<file path="src/rtl/memory_round_ctrl_pkg.sv">
// memory_round_ctrl_pkg: controller states, datapath state codes, move bit indices
package memory_round_ctrl_pkg;
  typedef enum logic [2:0] {IDLE, LAUNCH, WAIT_FIND, REVEAL, ARM, PLAY, OVER, RESET_DP} state_t;
  // datapath state vector is {qi, qg, qfo, qp, ql}; anything not exactly one of these is no match
  localparam logic [4:0] DP_I  = 5'b10000;
  localparam logic [4:0] DP_G  = 5'b01000;
  localparam logic [4:0] DP_FO = 5'b00100;
  localparam logic [4:0] DP_P  = 5'b00010;
  localparam logic [4:0] DP_L  = 5'b00001;
  localparam int MV_SEL = 4;
  localparam int MV_U   = 3;
  localparam int MV_D   = 2;
  localparam int MV_L   = 1;
  localparam int MV_R   = 0;
  function automatic logic [4:0] prio_grant(input logic [4:0] req);
    return req[MV_SEL] ? 5'b10000 : req[MV_U] ? 5'b01000 : req[MV_D] ? 5'b00100 :
           req[MV_L] ? 5'b00010 : {4'b0000, req[MV_R]};
  endfunction
endpackage

</file>
<file path="src/rtl/memory_round_ctrl_if.sv">
// memory_round_ctrl_if: board buttons/switches and datapath handshake bundle
interface memory_round_ctrl_if;
  logic       tick, btn_start, btn_r, btn_l, btn_u, btn_d, btn_sel;
  logic [3:0] seed_sw, inc_sw;
  logic       dp_qi, dp_qg, dp_qfo, dp_qp, dp_ql;
  logic       start, right, left, up, down, select, reveal, fault;
  logic [3:0] ss_out, inc_out, round;
  modport master (
    output tick, btn_start, btn_r, btn_l, btn_u, btn_d, btn_sel, seed_sw, inc_sw,
           dp_qi, dp_qg, dp_qfo, dp_qp, dp_ql,
    input  start, right, left, up, down, select, reveal, fault, ss_out, inc_out, round
  );
  modport slave (
    input  tick, btn_start, btn_r, btn_l, btn_u, btn_d, btn_sel, seed_sw, inc_sw,
           dp_qi, dp_qg, dp_qfo, dp_qp, dp_ql,
    output start, right, left, up, down, select, reveal, fault, ss_out, inc_out, round
  );
endinterface

</file>
<file path="src/rtl/memory_round_ctrl_move_arbiter.sv">
// move_arbiter: pending move register with fixed-priority one-hot grant
module move_arbiter
  import memory_round_ctrl_pkg::*;
(
  input  logic       clk,
  input  logic       rst_n,
  input  logic       en,
  input  logic       clr,
  input  logic [4:0] btn,
  output logic [4:0] grant
);
  logic [4:0] pending_q, pending_d;
  // grant comes straight off the register, so a lone press pulses one cycle later
  assign grant = prio_grant(pending_q);
  // a press landing on its own grant cycle re-enters pending and is granted again
  always_comb pending_d = (en && !clr) ? ((pending_q & ~grant) | btn) : '0;
  // pending register
  always_ff @(posedge clk or negedge rst_n)
    if (!rst_n) pending_q <= '0;
    else pending_q <= pending_d;
endmodule

</file>
<file path="src/rtl/memory_round_ctrl.sv">
// memory_round_ctrl: round sequencer between board buttons and the memory-game datapath
module memory_round_ctrl
  import memory_round_ctrl_pkg::*;
#(
  parameter int REVEAL_TICKS = 8,
  parameter int TIMEOUT      = 64,
  parameter int CNT_W        = 8
) (
  input logic clk,
  input logic rst_n,
  memory_round_ctrl_if.slave bus
);
  localparam int RT = (REVEAL_TICKS == 0) ? 1 : REVEAL_TICKS;
  state_t           state_q, state_d;
  logic [CNT_W-1:0] rcnt_q, rcnt_d, tcnt_q, tcnt_d;
  logic [3:0]       ss_q, ss_d, inc_q, inc_d, round_q, round_d;
  logic             fault_q, fault_d, timed;
  logic [4:0]       dp, grant;
  assign dp    = {bus.dp_qi, bus.dp_qg, bus.dp_qfo, bus.dp_qp, bus.dp_ql};
  assign timed = state_q inside {LAUNCH, WAIT_FIND, ARM, RESET_DP};
  move_arbiter u_arb (
    .clk   (clk),
    .rst_n (rst_n),
    .en    (state_q == PLAY),
    .clr   (dp == DP_G || dp == DP_L),
    .btn   ({bus.btn_sel, bus.btn_u, bus.btn_d, bus.btn_l, bus.btn_r}),
    .grant (grant)
  );
  assign bus.start   = state_q inside {LAUNCH, ARM, RESET_DP};
  assign bus.reveal  = (state_q == REVEAL && rcnt_q != '0) || state_q == OVER;
  assign bus.select  = grant[MV_SEL];
  assign bus.up      = grant[MV_U];
  assign bus.down    = grant[MV_D];
  assign bus.left    = grant[MV_L];
  assign bus.right   = grant[MV_R];
  assign bus.ss_out  = ss_q;
  assign bus.inc_out = inc_q;
  assign bus.round   = round_q;
  assign bus.fault   = fault_q;
  // next state, counters and latched values; timed states fall back to IDLE with Fault
  always_comb begin
    state_d = state_q;
    rcnt_d  = rcnt_q;
    tcnt_d  = '0;
    ss_d    = ss_q;
    inc_d   = inc_q;
    round_d = round_q;
    fault_d = fault_q;
    case (state_q)
      IDLE:      if (bus.btn_start) begin
                   state_d = LAUNCH;
                   ss_d    = bus.seed_sw;
                   inc_d   = bus.inc_sw;
                   round_d = '0;
                   fault_d = 1'b0;
                 end
      LAUNCH:    if (dp == DP_G || dp == DP_FO) state_d = WAIT_FIND;
      WAIT_FIND: if (dp == DP_FO) begin
                   state_d = REVEAL;
                   rcnt_d  = CNT_W'(RT);
                 end
      REVEAL:    if (rcnt_q == '0) state_d = ARM;
                 else if (bus.tick) rcnt_d = rcnt_q - CNT_W'(1);
      ARM:       if (dp == DP_P) state_d = PLAY;
      PLAY:      if (dp == DP_G) begin
                   state_d = WAIT_FIND;
                   round_d = (round_q == 4'd15) ? 4'd15 : round_q + 4'd1;
                 end else if (dp == DP_L) state_d = OVER;
      OVER:      if (bus.btn_start) state_d = RESET_DP;
      RESET_DP:  if (dp == DP_I) begin
                   state_d = IDLE;
                   round_d = '0;
                 end
    endcase
    if (timed && state_d == state_q) begin
      if (tcnt_q == CNT_W'(TIMEOUT - 1)) begin
        state_d = IDLE;
        fault_d = 1'b1;
      end else tcnt_d = tcnt_q + CNT_W'(1);
    end
  end
  // controller registers
  always_ff @(posedge clk or negedge rst_n)
    if (!rst_n) begin
      state_q <= IDLE;
      rcnt_q  <= '0;
      tcnt_q  <= '0;
      ss_q    <= '0;
      inc_q   <= '0;
      round_q <= '0;
      fault_q <= 1'b0;
    end else begin
      state_q <= state_d;
      rcnt_q  <= rcnt_d;
      tcnt_q  <= tcnt_d;
      ss_q    <= ss_d;
      inc_q   <= inc_d;
      round_q <= round_d;
      fault_q <= fault_d;
    end
endmodule

</file>
<file path="src/flat_wrapper.sv">
// flat-port wrapper written by rule: the top's interface ports become plain ports
module memory_round_ctrl_flat import memory_round_ctrl_pkg::*;
#(
  parameter int REVEAL_TICKS = 8,
  parameter int TIMEOUT      = 64,
  parameter int CNT_W        = 8
)
  (clk, rst_n, bus_tick, bus_btn_start, bus_btn_r, bus_btn_l, bus_btn_u, bus_btn_d, bus_btn_sel, bus_seed_sw, bus_inc_sw, bus_dp_qi, bus_dp_qg, bus_dp_qfo, bus_dp_qp, bus_dp_ql, bus_start, bus_right, bus_left, bus_up, bus_down, bus_select, bus_reveal, bus_fault, bus_ss_out, bus_inc_out, bus_round);
  memory_round_ctrl_if bus_i ();
  input logic clk;
  input logic rst_n;
  input wire logic [$bits(bus_i.tick)-1:0] bus_tick;
  input wire logic [$bits(bus_i.btn_start)-1:0] bus_btn_start;
  input wire logic [$bits(bus_i.btn_r)-1:0] bus_btn_r;
  input wire logic [$bits(bus_i.btn_l)-1:0] bus_btn_l;
  input wire logic [$bits(bus_i.btn_u)-1:0] bus_btn_u;
  input wire logic [$bits(bus_i.btn_d)-1:0] bus_btn_d;
  input wire logic [$bits(bus_i.btn_sel)-1:0] bus_btn_sel;
  input wire logic [$bits(bus_i.seed_sw)-1:0] bus_seed_sw;
  input wire logic [$bits(bus_i.inc_sw)-1:0] bus_inc_sw;
  input wire logic [$bits(bus_i.dp_qi)-1:0] bus_dp_qi;
  input wire logic [$bits(bus_i.dp_qg)-1:0] bus_dp_qg;
  input wire logic [$bits(bus_i.dp_qfo)-1:0] bus_dp_qfo;
  input wire logic [$bits(bus_i.dp_qp)-1:0] bus_dp_qp;
  input wire logic [$bits(bus_i.dp_ql)-1:0] bus_dp_ql;
  output wire logic [$bits(bus_i.start)-1:0] bus_start;
  output wire logic [$bits(bus_i.right)-1:0] bus_right;
  output wire logic [$bits(bus_i.left)-1:0] bus_left;
  output wire logic [$bits(bus_i.up)-1:0] bus_up;
  output wire logic [$bits(bus_i.down)-1:0] bus_down;
  output wire logic [$bits(bus_i.select)-1:0] bus_select;
  output wire logic [$bits(bus_i.reveal)-1:0] bus_reveal;
  output wire logic [$bits(bus_i.fault)-1:0] bus_fault;
  output wire logic [$bits(bus_i.ss_out)-1:0] bus_ss_out;
  output wire logic [$bits(bus_i.inc_out)-1:0] bus_inc_out;
  output wire logic [$bits(bus_i.round)-1:0] bus_round;
  assign bus_i.tick = bus_tick;
  assign bus_i.btn_start = bus_btn_start;
  assign bus_i.btn_r = bus_btn_r;
  assign bus_i.btn_l = bus_btn_l;
  assign bus_i.btn_u = bus_btn_u;
  assign bus_i.btn_d = bus_btn_d;
  assign bus_i.btn_sel = bus_btn_sel;
  assign bus_i.seed_sw = bus_seed_sw;
  assign bus_i.inc_sw = bus_inc_sw;
  assign bus_i.dp_qi = bus_dp_qi;
  assign bus_i.dp_qg = bus_dp_qg;
  assign bus_i.dp_qfo = bus_dp_qfo;
  assign bus_i.dp_qp = bus_dp_qp;
  assign bus_i.dp_ql = bus_dp_ql;
  assign bus_start = bus_i.start;
  assign bus_right = bus_i.right;
  assign bus_left = bus_i.left;
  assign bus_up = bus_i.up;
  assign bus_down = bus_i.down;
  assign bus_select = bus_i.select;
  assign bus_reveal = bus_i.reveal;
  assign bus_fault = bus_i.fault;
  assign bus_ss_out = bus_i.ss_out;
  assign bus_inc_out = bus_i.inc_out;
  assign bus_round = bus_i.round;
  memory_round_ctrl #(.REVEAL_TICKS(REVEAL_TICKS), .TIMEOUT(TIMEOUT), .CNT_W(CNT_W)) u_core (.clk(clk), .rst_n(rst_n), .bus(bus_i));
endmodule
</file>
<file path="config.mk">
export PLATFORM = asap7
export DESIGN_NAME = memory_round_ctrl_flat
export DESIGN_NICKNAME = d
export VERILOG_FILES = /design/src/rtl/memory_round_ctrl_pkg.sv /design/src/rtl/memory_round_ctrl_if.sv /design/src/rtl/memory_round_ctrl_move_arbiter.sv /design/src/rtl/memory_round_ctrl.sv /design/src/flat_wrapper.sv
export SDC_FILE = /design/constraint.sdc
export NUM_CORES = 1
export LEC_CHECK = 0
export ABC_AREA = 1
export BUFFER_PORTS_ARGS = -buffer_cell BUFx3_ASAP7_75t_R
export CAP_MARGIN = 20
export CORE_ASPECT_RATIO = 1.4
export CORE_MARGIN = 0.5
export CORE_UTILIZATION = 40
export CORNER = TC
export DETAILED_ROUTE_END_ITERATION = 12
export GPL_TIMING_DRIVEN = 0
export PLACE_DENSITY = 0.64
export SYNTH_ARGS = -nofsm -noshare
export SYNTH_HDL_FRONTEND = slang
export SYNTH_HIERARCHICAL = 1
export SYNTH_MINIMUM_KEEP_SIZE = 0
export SYNTH_SLANG_ARGS = --single-unit
export TNS_END_PERCENT = 10
</file>
<file path="constraint.sdc">
# times in ps, capacitances in fF
create_clock -name clk -period 785 [get_ports clk]
set_input_delay 117.75 -clock clk [delete_from_list [all_inputs] [get_ports clk]]
set_output_delay 117.75 -clock clk [all_outputs]
set_load 1 [all_outputs]
</file>
==> flow_summary.toml, run 1 <==
[run_status]
status = "finished, final reports clean"

[synthesis]
ys_async_sr_fraction_pct = 100
syn_area_um2 = 34.1
netlist.area_leader.share_pct = 41.1
synth_area_per_cell_um2 = 0.133
syn_inst = 256
ys_top_cells_by_area = "DFFASRHQNx1, NOR2x1, INVx1, NAND2x1, AO21x1"
ys.flop_type = "DFFASRHQNx1"
ys_seq_area_share_pct = 41.1
synth_top_cell_by_area = "DFFASRHQNx1"
synthTopCellsByCount = "INVx1, NOR2x1, DFFASRHQNx1"
ys_ff_latch = 37
ys_warn_count = 34
synth_cell_types = 33
yosys.cell_count.top_type = "INVx1"

[critical_path]
end_kind = "output pin"
slowest_delay_ps = 89
cp.required_ps = 667
reg2reg_from = "u_core/state_q[0]"
r2r_setup_slack_ps = 478
crit_chain = "INVx5 > AND3x1 > AO21x1 > AO21x2 > BUFx3"
rr_endpoint = "u_core/bus.round[1]"
critPathKind = "register to output pin"
crit_arrival_ps = 267
r2r_cells = 7
critPathLaunchType = "register"
cp_slowest_cell = "DFFASRHQNx1"
path_max_fanout = 5

[power_and_ir_drop]
pwr-share-comb_pct = 51.9
power_density_nw_per_um2 = 6130
netSwitchingPower_w = 0.000111
p_int_w = 0.000150
power_frac_seq_pct = 32.0
vdd.ir_drop.worst_mv = 1.17
leakagePower_nw = 30.7
p_clk_share_pct = 16.1
switching_share_pct = 42.5

[cts]
cts.path.max_buffers = 2
cts.sink_count = 37
cts.hold.buffers_added = 0
path_clk_slew_ps = 23
postCtsSetupBuffers = 0
ctsResizeCount = 0
cts_max_level = 2
root_buffer = "BUFx4"
clk_latency_ps = 56
numCtsBuffers = 5
cts_tree = "done"

[drt]
wirelength_um = 517
viasPerCell = 5.44
ant_nets = 0
drc_errors = 0
vias = 2278
first_pass_iters = 3
drtIter0Drc = 23
wl_per_cell_um = 1.23

[sta]
worst_slew_pin_slew_ps = 122
setup_tns_ps = 0
rsz0062_at_grt = "no"
post-route-period-util_pct = 49.0
min_period_ps = 385
skew_ps = 3.39
fmax_mhz = 2600
worst_slack_ps = 400
finalSetupViolCount = 0
maxSlewHeadroom_pct = 61.8
slew_viol_final = 0
hold_viol = 0

[global_routing]
grt_overflow = 0
grt_pass1_wl_um = 910
first_global_vias = 2254
grt_max_degree = 38
grtUsageTotal_pct = 6.84

[cells_and_area]
nets = 360
synthToLayoutAreaGrowth_pct = 24.5
layout-drive-gt1-share_pct = 26.5
seqCellArea_um2 = 14.0
diodes = 0
multi_input_area_um2 = 17.2
fillCellCount = 477

[placement]
place_worst_setup_slack_ps = 437
dp_hpwl_um = 413
port_buffers = 40
gp_congestion = 0.519

[run]
drv_cap = 0

[die]
ios = 42
core_um2 = 83.4
die_w_um = 8.81
die_h_um = 11.9
die-area_um2 = 105
num_rows = 40
start_util_pct = 40.9

[min_path]
hp-start = "u_core/bus.round[0]"
whs_path_depth = 1
worst_hold_path_type = "register to register"
hold_path_end = "u_core/bus.round[0]"
layout by cell type, fill, tap and decap left out, drive strengths merged, types with 8 or more instances in the layout:
cell type   n
AO21       21
AND3       11
AND2        8
NOR2       42
INV        48
NAND2      25
TIEHI      37
DFFASRHQN  37
BUF        53
AOI21      15
OAI21      10
metal layers:
metal	vias to the layer above	part of all wire, %	GRT usage, %	routed length [um]
M1	926	-	-	-
M2	1238	38	13.9	197
M3	82	52	14.3	270
M4	32	5.2	2.10	27
M5	0	4.1	3.15	21
M6	0	0	0	0
M7	-	0	0	0
registers in the layout (all words and copies together) (netlist names):
register                cells
u_core/tcnt_q               8
u_core/bus.inc_out          4
u_core/bus.ss_out           4
u_core/bus.round            4
u_core/bus.fault            1
u_core/rcnt_q               8
u_core/state_q              3
u_core/u_arb/pending_q      5
worst max-delay path: cells and delay by family, from the launching register on:
family	cells	cell delay [ps]
DFF	1	89
buffers and inverters	2	41
and+or+nand+nor	1	27
AOI/OAI and AO/OA	2	53
worst max path at each step:
stage | start | endpoint | slack [ps] | cells after the start
2_1_floorplan | bus_dp_qp | u_core/rcnt_q[6] | 467 | 9
3_3_place_gp | bus_dp_qi | u_core/rcnt_q[6] | 437 | 9
3_5_place_dp | bus_dp_qi | u_core/rcnt_q[6] | 437 | 9
4_1_cts | u_core/state_q[0] | bus_start | 397 | 5
5_1_grt | u_core/state_q[0] | bus_reveal | 387 | 5
6_report | u_core/state_q[0] | bus_start | 400 | 5
kinds of logic after synthesis:
logic type | after synthesis | share of synthesized area [%]
buffers and inverters | 53 | 8.33
flip-flops | 37 | 41.1
XOR/XNOR | 7 | 3.29
other | 2 | 0.256
AO/OA/AOI/OAI | 53 | 16.4
AND/OR/NAND/NOR | 104 | 30.6
power groups by stage:
stage          logic [W]  clock network, W  registers, W
4_1_cts         0.000136         0.0000429     0.0000836
3_3_place_gp    0.000136                 0     0.0000848
2_1_floorplan   0.000110                 0     0.0000831
3_5_place_dp    0.000136                 0     0.0000850
5_1_grt         0.000142         0.0000449     0.0000848
6_report        0.000135         0.0000418     0.0000834
layout make-up:
cell class | count | area share (%)
buffer | 6 | 1.58
timing repair buffer | 40 | 8.24
tie | 37 | 3.81
clock inverter | 1 | 0.206
sequential | 37 | 33.0
tap | 80 | 5.49
clock buffer | 7 | 2.16
multi-input combinational | 164 | 40.4
inverter | 47 | 5.11
per-stage QoR:
stage	std cells	utilization, %	power (W)	cell area [um2]	hold slack [ps]
after global placement	411	49.7	0.000220	41.5	56.6
after detailed placement	411	49.7	0.000221	41.5	57.3
after global routing	419	50.9	0.000272	42.5	58.3
after floorplan	291	-	0.000193	35.6	54.8
after CTS	419	50.9	0.000263	42.5	56.7
final	419	50.9	0.000260	42.5	56.4
Power figures use the tool's default switching activity.
==> run 2: changes to the inputs <==
--- a/config.mk
+++ b/config.mk
@@ -14,7 +14,7 @@
 export CORNER = TC
 export DETAILED_ROUTE_END_ITERATION = 12
 export GPL_TIMING_DRIVEN = 0
-export PLACE_DENSITY = 0.64
+export PLACE_DENSITY = 0.66
 export SYNTH_ARGS = -nofsm -noshare
 export SYNTH_HDL_FRONTEND = slang
 export SYNTH_HIERARCHICAL = 1
==> constraint.sdc (replaced) <==
# times in ps, capacitances in fF
create_clock -name clk -period 330 [get_ports clk]
set_input_delay 49.5 -clock clk [delete_from_list [all_inputs] [get_ports clk]]
set_output_delay 49.5 -clock clk [all_outputs]
set_load 1 [all_outputs]
==> flow_summary.toml, run 2 (synthesis results as in run 1) <==
[die]
die-area_um2 = 105
num_rows = 40
die_h_um = 11.9
ios = 42
die_w_um = 8.81
core_um2 = 83.4
start_util_pct = 40.9

[cells_and_area]
layout-drive-gt1-share_pct = 26.8
nets = 361
synthToLayoutAreaGrowth_pct = 25.0
reg.largest.list = "u_core/rcnt_q: 8 flops, u_core/tcnt_q: 8 flops, u_core/u_arb/pending_q: 5 flops"
fin_util_pct = 51.1
diodes = 0
final_cell_area_um2 = 42.6
fin_cells = 420
mostFrequentLayoutCells = "INVx1, BUFx3, NOR2x1"
final_common_cell = "INVx1"

[critical_path]
reg2reg_from = "u_core/rcnt_q[0]"
crit_arrival_ps = 263
cp.required_ps = 281
critPathLaunchType = "register"
critPathLaunch = "u_core/rcnt_q[0]"
critPathKind = "register to output pin"
path_max_fanout = 5
end_kind = "output pin"

[sta]
skew_ps = 3.11
hold_viol = 0
fmax_mhz = 3200
maxSlewHeadroom_pct = 63.4
slew_viol_final = 0
finalSetupViolCount = 0
min_period_ps = 312
setup_tns_ps = 0
post-route-period-util_pct = 94.7
worst_slew_pin_slew_ps = 117
rsz0062_at_grt = "no"

[global_routing]
first_global_vias = 2194
grt_overflow = 0
grt_max_degree = 38
grt_pass1_wl_um = 917
grtUsageTotal_pct = 6.91

[placement]
gp_congestion = 0.512
dp_hpwl_um = 423
placed_cells = 411
port_buffers = 40
placed_cell_area_um2 = 41.5

[cts]
postCtsSetupBuffers = 0
ctsResizeCount = 0
path_clk_slew_ps = 23
numCtsBuffers = 5
cts.path.max_buffers = 2
root_buffer = "BUFx4"
cts.sink_count = 37
cts_max_level = 2
clk_latency_ps = 56
cts.hold.buffers_added = 0
cts_tree = "done"

[min_path]
worst_hold_path_type = "primary input to async pin"

[drt]
drtIter0Drc = 46
viasPerCell = 5.32
wl_per_cell_um = 1.25
drc_errors = 0
wirelength_um = 526
vias = 2236
ant_nets = 0
first_pass_iters = 3

[power_and_ir_drop]
switching_share_pct = 42.4
netSwitchingPower_w = 0.000265
vdd.ir_drop.worst_mv = 3.35
pwr-share-comb_pct = 53.0
leakagePower_nw = 30.9
p_int_w = 0.000360
power_density_nw_per_um2 = 14700
power_frac_seq_pct = 31.1
p_clk_share_pct = 15.9
power_w = 0.000625

[run_status]
status = "finished, final reports clean"

[run]
drv_cap = 0
-- run 2: power by group through the flow --
stage	Sequential (W)	Combinational [W]	Clock, W
floorplan	0.000198	0.000261	0
global placement	0.000201	0.000322	0
detailed placement	0.000202	0.000324	0
CTS	0.000199	0.000325	0.000101
global route	0.000197	0.000351	0.000106
finish	0.000194	0.000331	0.0000995
-- run 2: critical path, cell delays in order, from the launching register on --
cell and delay (ps):
DFFASRHQNx1 77, NAND2x1 30, NOR2x2 26, AOI21x1 29, AO21x1 25, BUFx3 18
-- run 2: final cells by class --
type	instances	area (um2)
Buffer	6	0.671
Sequential cell	37	14.0
Clock inverter	1	0.0875
Fill cell	435	40.8
Tap cell	80	2.33
Clock buffer	7	0.919
Inverter	47	2.17
Multi-Input combinational cell	164	17.2
Timing Repair Buffer	41	3.65
Tie cell	37	1.62
-- run 2: final timing paths --
path,cells past startpoint,endpoint,slack [ps]
min in group clk,2,u_core/u_arb/pending_q[4],6
worst max register to register,9,u_core/rcnt_q[6],27
worst min register to register,1,u_core/bus.round[0],57
max in group asynchronous,1,u_core/rcnt_q[2],294
worst min-delay path,1,u_core/bus.ss_out[3],1
worst max-delay path,5,bus_reveal,18
-- run 2: layer usage --
layer	wire, um	global-route usage [%]
M7	0	0
M5	25	3.27
M2	195	13.9
M6	0	0
M3	286	14.8
M4	20	1.74
-- run 2: per-stage QoR --
stage,hold slack (ps),setup slack (ps)
after floorplan,28.3,45.2
after detailed placement,58.6,26.0
final,1.48,17.6
after CTS,4.32,11.0
after global routing,2.62,5.04
after global placement,56.8,26.3
